File: src/rtl/tdc_link_pkg.sv
// Shared constants and encodings for the 40-bit single-edge TDC data link.
package tdc_link_pkg;

   localparam logic [9:0]  K28_5      = 10'b0011111010;
   localparam logic [9:0]  D21_5      = 10'b1010101010;
   localparam logic [39:0] IDLE_WORD  = {K28_5, K28_5, K28_5, K28_5};
   localparam logic [39:0] TRAIN_WORD = {K28_5, D21_5, K28_5, D21_5};

   typedef enum logic [1:0] {
      WT_IDLE  = 2'd0,
      WT_DATA  = 2'd1,
      WT_TRAIN = 2'd2
   } word_type_e;

   typedef enum logic [1:0] {
      ST_WAIT_LOCK = 2'd0,
      ST_TRAIN     = 2'd1,
      ST_DATA      = 2'd2
   } tx_state_e;

endpackage

File: src/rtl/single_edge_data_slip_40b.sv
// Bit-offset injector: splices the previous and current word so the far-end
// realigner can be exercised with a known shift.
module single_edge_data_slip_40b
   import tdc_link_pkg::*;
(
   input  logic        clk_i,
   input  logic        rst_i,
   input  logic        en_i,
   input  logic [3:0]  slip_i,
   input  logic [39:0] w_i,
   output logic [39:0] word_o
);

   logic [39:0] p_q;
   logic [79:0] cat;

   always_ff @(posedge clk_i or posedge rst_i) begin
      if (rst_i)     p_q <= '0;
      else if (en_i) p_q <= w_i;
   end

   always_comb begin
      cat    = {p_q, w_i} << slip_i;
      word_o = cat[79:40];
      if (slip_i == 4'd0 || slip_i == 4'd15) word_o = w_i;
   end

endmodule

File: src/rtl/single_edge_data_frame_tx_40b.sv
// Transmit framer: packs four 10-bit symbols per 40-bit word and emits train,
// data or idle words on each locked tick. Optional slip stage: TX_SLIP_EN.
module single_edge_data_frame_tx_40b
   import tdc_link_pkg::*;
#(
   parameter int TRAIN_WORDS = 64,
   parameter int IDLE_CNT_W  = 16
) (
   input  logic                  clk,
   input  logic                  rst,
   input  logic                  tick,
   input  logic                  locked,
   input  logic                  train_req,
   input  logic [9:0]            sym_in,
   input  logic                  sym_valid,
   output logic                  sym_ready,
`ifdef TX_SLIP_EN
   input  logic [3:0]            slip,
`endif
   output logic [39:0]           data_40b,
   output logic [1:0]            word_type,
   output logic [IDLE_CNT_W-1:0] idle_cnt
);

   localparam int TW_W = (TRAIN_WORDS > 1) ? $clog2(TRAIN_WORDS) : 1;

   tx_state_e             state_q, state_d;
   logic [TW_W-1:0]       trn_cnt_q, trn_cnt_d;
   logic [3:0][9:0]       slots_q, slots_d;
   logic [2:0]            cnt_q, cnt_d, base;
   logic [39:0]           data_q, w_sel, w_out;
   word_type_e            type_q, type_sel;
   logic [IDLE_CNT_W-1:0] idle_q, idle_d;
   logic                  ev, emit, accept;

   assign ev        = locked & tick;
   assign sym_ready = (state_q == ST_DATA) & ((cnt_q != 3'd4) | ev);
   assign accept    = sym_valid & sym_ready;

   always_comb begin
      state_d   = state_q;
      trn_cnt_d = trn_cnt_q;
      idle_d    = idle_q;
      emit      = 1'b0;
      w_sel     = IDLE_WORD;
      type_sel  = WT_IDLE;
      case (state_q)
         ST_WAIT_LOCK: begin
            if (locked) begin
               state_d   = ST_TRAIN;
               trn_cnt_d = '0;
            end
         end
         ST_TRAIN: begin
            if (ev) begin
               emit     = 1'b1;
               w_sel    = TRAIN_WORD;
               type_sel = WT_TRAIN;
               if (trn_cnt_q == TW_W'(TRAIN_WORDS - 1)) state_d = ST_DATA;
               else trn_cnt_d = trn_cnt_q + 1'b1;
            end
         end
         ST_DATA: begin
            if (ev) begin
               emit = 1'b1;
               if (cnt_q == 3'd4) begin
                  w_sel    = slots_q;
                  type_sel = WT_DATA;
               end else if (idle_q != '1) begin
                  idle_d = idle_q + 1'b1;
               end
            end
            if (train_req) begin
               state_d   = ST_TRAIN;
               trn_cnt_d = '0;
            end
         end
         default: state_d = ST_WAIT_LOCK;
      endcase
      if (!locked) state_d = ST_WAIT_LOCK;
   end

   // Slot 0 sits at the top of the packed array so the word is slots_q as-is.
   always_comb begin
      slots_d = slots_q;
      base    = (state_q == ST_DATA && ev && cnt_q == 3'd4) ? 3'd0 : cnt_q;
      cnt_d   = base;
      if (accept) begin
         slots_d[2'd3 - base[1:0]] = sym_in;
         cnt_d                     = base + 3'd1;
      end
      if (!locked) cnt_d = 3'd0;
   end

`ifdef TX_SLIP_EN
   single_edge_data_slip_40b u_slip (
      .clk_i  (clk),
      .rst_i  (rst),
      .en_i   (emit),
      .slip_i (slip),
      .w_i    (w_sel),
      .word_o (w_out)
   );
`else
   assign w_out = w_sel;
`endif

   always_ff @(posedge clk or posedge rst) begin
      if (rst) begin
         state_q   <= ST_WAIT_LOCK;
         trn_cnt_q <= '0;
         slots_q   <= '0;
         cnt_q     <= 3'd0;
         data_q    <= '0;
         type_q    <= WT_IDLE;
         idle_q    <= '0;
      end else begin
         state_q   <= state_d;
         trn_cnt_q <= trn_cnt_d;
         slots_q   <= slots_d;
         cnt_q     <= cnt_d;
         idle_q    <= idle_d;
         if (emit) begin
            data_q <= w_out;
            type_q <= type_sel;
         end
      end
   end

   assign data_40b  = data_q;
   assign word_type = type_q;
   assign idle_cnt  = idle_q;

endmodule

File: config.mk
export PLATFORM = ihp-sg13g2
export DESIGN_NAME = single_edge_data_frame_tx_40b
export DESIGN_NICKNAME = d
export VERILOG_FILES = /design/src/rtl/tdc_link_pkg.sv /design/src/rtl/single_edge_data_slip_40b.sv /design/src/rtl/single_edge_data_frame_tx_40b.sv
export SDC_FILE = /design/constraint.sdc
export NUM_CORES = 1
export LEC_CHECK = 0
export BUFFER_PORTS_ARGS = -buffer_cell sg13g2_buf_4
export CAP_MARGIN = 5
export CELL_PAD_IN_SITES_DETAIL_PLACEMENT = 1
export CELL_PAD_IN_SITES_GLOBAL_PLACEMENT = 2
export CORE_MARGIN = 20
export CORE_UTILIZATION = 30
export CTS_BUF_LIST = sg13g2_buf_16
export CTS_CLUSTER_SIZE = 8
export DETAILED_ROUTE_END_ITERATION = 10
export PLACE_DENSITY = 0.68
export SYNTH_ARGS = -nofsm -noshare
export SYNTH_HDL_FRONTEND = slang
export SYNTH_SLANG_ARGS = --single-unit
File: constraint.sdc
create_clock -name clk -period 2.35 [get_ports clk]
set_input_delay 0 -clock clk [delete_from_list [all_inputs] [get_ports clk]]
set_output_delay 0 -clock clk [all_outputs]
set_load 0.02 [all_outputs]
# [After elaboration in Yosys (flattened, before gate mapping)]
# Index checks and enable logic that the tools add are counted.
# Widths: inputs -> output; s select.
[word_totals] inputBits=16 word_cells=69 output_inout_bits=59 regBits=109
[op_classes] muxes=26 add_sub_neg=4 n_reduce_logical=9 n_eq_ne=13 n_bitwise=5 magnitude_cmp=2
[op_table] op="$mux 40" n=2
[op_table] op="$pmux 40 s2" n=1
[op_table] op="$bwmux 40" n=1
[op_table] op="$mux 30" n=1
[op_table] op="$mux 6" n=4
[op_table] op="$demux 10 s2" n=1
[op_table] op="$pmux 6 s3" n=1
[op_table] op="$add 16x1->16 const B" n=1
[op_table] op="$ne 16x16->1 const B" n=1
[op_table] op="$ne 3x3->1 const B" n=4
[op_table] op="$mux 10" n=1
[op_table] op="$mux 2" n=5
[op_table] op="$mux 3" n=3
[op_table] op="$ne 2x2->1 const B" n=4
[op_table] op="$add 6x1->6 const B" n=1
[op_table] op="$eq 6x6->1 const B" n=1
[op_table] op="$pmux 2 s3" n=1
[op_table] op="$reduce_and 5->1" n=1
[op_table] op="$mux 1" n=4
[op_table] op="$pmux 2 s2" n=1
[op_table] op="$reduce_and 4->1" n=1
[op_table] op="$add 3x1->3 const B" n=1
[op_table] op="$and 1x1->1" n=3
[op_table] op="$eq 3x3->1 const B" n=1
[op_table] op="12 further kinds" n=14

# [Depth between registers and ports, before layout]
[depth] depth_word=10 ltp_mapped=8 mapped_depth_nobuf=5

# [Worst setup path before layout]
# No wires, ideal clock.
[synth_timing] kind="reg2reg" from="register idle_q[2] (netlist: idle_cnt[2])" to="register idle_q[14] (netlist: idle_cnt[14])" n_path_buf=1 synth_period_minus_slack_ns=1.271 path_stages_with_launch=7 arrival_time_ns=1.148 setup_time_ns=0.122 setup_slack_ns=1.079 t_required_ns=2.228 cell_sequence="dfrbpq_1 > and4_1 > and3_2 > and4_1 > buf_8 > and3_1 > mux2_1"
[synth_between] elab_chain_len=2 elab_cells_between_ends=3 classes_between="1 x add/sub; 1 x eq/ne; 1 x reduce/logical"
[synth_lines] item="from (decl)" line="single_edge_data_frame_tx_40b.sv:33" text="logic [IDLE_CNT_W-1:0] idle_q, idle_d;"
[synth_lines] item="from (signal assigned)" line="single_edge_data_frame_tx_40b.sv:122" text="idle_q <= idle_d;"
[synth_lines] item="branches (longest 2 deep; another with $add 16x1->16)"
# Parallel ways; which one is timed is not known.
# A chain may end at the register's enable or synchronous reset.

# [Final worst setup path]
[layout_timing] from="register state_q[1]" to="register slots_q[24] (netlist name)"
[layout_between] elab_chain_len=10 elab_cells_between_ends=13 classes_between="1 x add/sub; 2 x order compare; 1 x eq/ne; 4 x mux; 2 x bitwise; 3 x reduce/logical"
[layout_lines] item="from (decl)" line="single_edge_data_frame_tx_40b.sv:27" text="tx_state_e state_q, state_d;"
[layout_lines] item="from (signal assigned)" line="single_edge_data_frame_tx_40b.sv:118" text="state_q <= state_d;"
[layout_lines] item="$eq 2x2->1 (*)" line="single_edge_data_frame_tx_40b.sv:37, single_edge_data_frame_tx_40b.sv:86"
[layout_lines] item="$logic_and 1x1->1 (2 in a row)" line="single_edge_data_frame_tx_40b.sv:86" text="base = (state_q == ST_DATA && ev && cnt_q == 3'd4) ? 3'd0 : cnt_q;"
[layout_lines] item="$mux 3" line="single_edge_data_frame_tx_40b.sv:86"
[layout_lines] item="$sub 2x2->2" line="single_edge_data_frame_tx_40b.sv:89" text="slots_d[2'd3 - base[1:0]] = sym_in;"
[layout_lines] item="$lt 2x3->1 (not written as such) or $ge 2x1->1 (tied branches)" line="single_edge_data_frame_tx_40b.sv:89"
[layout_lines] item="$logic_and 1x1->1 (not written as such)" line="single_edge_data_frame_tx_40b.sv:89"
[layout_lines] item="$mux 10 (not written as such)" line="single_edge_data_frame_tx_40b.sv:89"
[layout_lines] item="$demux 10 s2" line="single_edge_data_frame_tx_40b.sv:89"
[layout_lines] item="$bwmux 40" line="single_edge_data_frame_tx_40b.sv:89"
[layout_lines] item="to (signal assigned)" line="single_edge_data_frame_tx_40b.sv:120" text="slots_q <= slots_d;"
[layout_lines] item="to (decl)" line="single_edge_data_frame_tx_40b.sv:29" text="logic [3:0][9:0] slots_q, slots_d;"
# Mark *: on every way between the ends. The rest lies on a longest branch, timed or not.

==> results.json <==
{
  "critPathTopFamily": "simple AND/OR/NAND/NOR gates",
  "hold_path_depth": 4,
  "multi_input_area_mm2": 0.00244,
  "cp.required_ns": 2.45,
  "ff_latch_area_mm2": 0.00534,
  "post-dp-hpwl_mm": 12.2,
  "clock_path_buffers": 2,
  "grt_setup_unrepaired": "false",
  "worstHoldPathType": "primary input to register",
  "ant_nets": 0,
  "start_util": 0.308,
  "total_power_mw": 4.12,
  "grt_overflow": 0,
  "gp_congestion": 0.494,
  "violations": "max-fanout violations",
  "finalHoldViolCount": 0,
  "fin_nets": 539,
  "cpPeakStageDelay_ns": 0.27,
  "chipWidth_um": 206,
  "core.rowCount": 43,
  "fill_cells": 1781,
  "wl_mm": 16.0,
  "drv_fanout": 1,
  "routed.top_layer": "Metal4",
  "layout-drive-gt1-share": 0.191,
  "core_mm2": 0.0269,
  "grt_pass1_vias": 3495,
  "clock_latency_ns": 0.22,
  "area_delta_synth_final_pct": 25.9,
  "cts_root_buffer": "buf_16",
  "slowest_stage": "nor2_1",
  "numCtsBuffers": 17,
  "crit_fanout": 7,
  "antenna_found_initial": 0,
  "ys_seq_elements": 109,
  "firstDrtPassIters": 4,
  "final_common_cell": "dfrbpq_1",
  "synth_cell_types": 31,
  "critPathKind": "register to register",
  "grt_pass1_wl_mm": 24.9,
  "die_y_um": 206,
  "htree_levels": 4,
  "r2r_slack_ns": 0.85,
  "syn_nets": 415,
  "routed_via_density": 6.03,
  "dieArea_mm2": 0.0425,
  "taps": 0,
  "max_freq_mhz": 668,
  "vias": 3159,
  "yosysSeqAreaShare": 0.645,
  "startpoint_type": "register",
  "status": "complete, but fails checks",
  "syn_area_per_cell_um2": 20.7,
  "wl_metal3_mm": 7.25,
  "final_cell_mix": "dfrbpq_1 (109), buf_4 (74), inv_1 (64), a22oi_1 (35), buf_1 (35)",
  "worstHoldStart": "sym_valid",
  "r2r-start": "state_q[1]",
  "synthCells": 399,
  "grt.total_usage": 0.0524,
  "worst_pin_slew_ns": 0.305,
  "r2r-end": "slots_q[24]",
  "critical_path_arrival_ns": 1.59,
  "power.leakage_nw": 1060,
  "wl_metal4_um": 45,
  "period_share": 0.637,
  "period_needed_ns": 1.50,
  "clk_pin_slew_ns": 0.03,
  "wire_per_inst_um": 30.6,
  "cts_tree": "done",
  "ff2ff_path_depth": 6,
  "setup_violations": 0,
  "grt_max_degree": 17,
  "drc": 0,
  "p_per_area_mw_per_mm2": 395,
  "portBuffers": 74,
  "metal2Wirelength_mm": 8.72,
  "irDropWorstVdd_v": 0.00540,
  "max_slew_margin": 0.878,
  "first_iter_violations": 133,
  "yosys_warnings": 1,
  "end_kind": "register",
  "syn_area_mm2": 0.00828,
  "clock-sinks": 109,
  "cap_violations": 0,
  "finalSetupTns_ns": 0,
  "crit_chain": "nor2b_2 > and2_1 > nand2_1 > nor2_1 > buf_1 > mux2_1",
  "io_pins": 75,
  "min_to": "cnt_q[0]",
  "n_antenna_cell": 0,
  "clock_skew_ns": 0.00338,
  "slew_violations": 0,
  "cp_num_buf_inv": 1
}
## sequential cells by signal, indices dropped and copies added (netlist names)
signal and cells:
cnt_q 3, data_40b 40, idle_cnt 16, slots_q 40, state_q 2, trn_cnt_q 6, word_type 2
## what timing repair did
item,in CTS,in global routing
endpoints found under the hold margin,45,0
resized for setup,0,0
hold buffers,11,0
setup buffers,0,0
## layout make-up
class,instances,share of cell area
flip-flops and latches,109,0.512
multi-input cells,212,0.234
repair buffers,122,0.146
clock buffers,17,0.0740
inverters,61,0.0318
clock inverters,3,0.00157
## worst reg2reg max path: stages (launching register included)
cell,delay [ns]
dfrbpq_1,0.23
nor2b_2,0.18
and2_1,0.15
nand2_1,0.10
nor2_1,0.27
buf_1,0.24
mux2_1,0.20
## metal layers
layer	track usage	vias up
Metal5	0	-
Metal4	0	0
Metal3	0.0855	8
Metal2	0.129	1461
Metal1	-	1690
## report_power, final
part           internal, mW  switching (mW)
clock                  1.05           0.515
sequential             2.44         0.00915
combinational        0.0450          0.0612
total                  3.53           0.585
## cell usage after synthesis
library cell	instances	area share
dfrbpq_1	109	0.65
inv_1	61	0.040
a22oi_1	35	0.046
mux2_1	33	0.072
nand2_1	22	0.019
o21ai_1	22	0.024
xnor2_1	13	0.023
and2_1	12	0.013
nand3_1	12	0.013
buf_2	10	0.011
nand2b_1	9	0.0099
nand4_1	9	0.012
a21oi_1	8	0.0088
a21o_1	7	0.011
and4_1	7	0.012
buf_1	5	0.0044
nor2_1	4	0.0035
nor2b_1	4	0.0044
and3_1	3	0.0046
a221oi_1	2	0.0035
nor2_2	2	0.0026
and2_2	1	0.0013
and3_2	1	0.0015
buf_4	1	0.0018
buf_8	1	0.0028
nand2_2	1	0.0013
nand2b_2	1	0.0018
nand3b_1	1	0.0015
nor2b_2	1	0.0015
nor4_1	1	0.0013
xor2_1	1	0.0018
## per-stage QoR
stage	util	hold slack, ns	setup WS, ns	instances	cell area (um^2)
4_1_cts	0.387	0.0581	0.826	524	10400
5_1_grt	0.387	0.0648	0.707	524	10400
3_3_place_gp	0.351	0.182	0.931	493	9460
6_report	0.387	0.0766	0.853	524	10400
3_5_place_dp	0.351	0.185	0.836	493	9460
2_1_floorplan	-	0.0865	0.270	399	8280
## worst max-delay path by stage
| stage | slack (ns) | from | cells after the start | endpoint |
|---|---|---|---|---|
| 4_1_cts | 0.83 | state_q[1] | 6 | slots_q[27] |
| 2_1_floorplan | 0.27 | rst | 1 | cnt_q[0] |
| 3_5_place_dp | 0.84 | state_q[1] | 6 | slots_q[24] |
| 5_1_grt | 0.71 | state_q[1] | 6 | slots_q[27] |
| 6_report | 0.85 | state_q[1] | 6 | slots_q[24] |
| 3_3_place_gp | 0.93 | state_q[1] | 6 | slots_q[23] |
## kinds of logic after synthesis
family / Yosys count / share of synthesized area
AND/OR/NAND/NOR: 91 / 0.105
flip-flops: 109 / 0.645
AO/OA/AOI/OAI: 74 / 0.0930
XOR/XNOR: 14 / 0.0245
buffers and inverters: 78 / 0.0601
multiplexers: 33 / 0.0723
No activity file was read; power rests on OpenSTA's default activity.
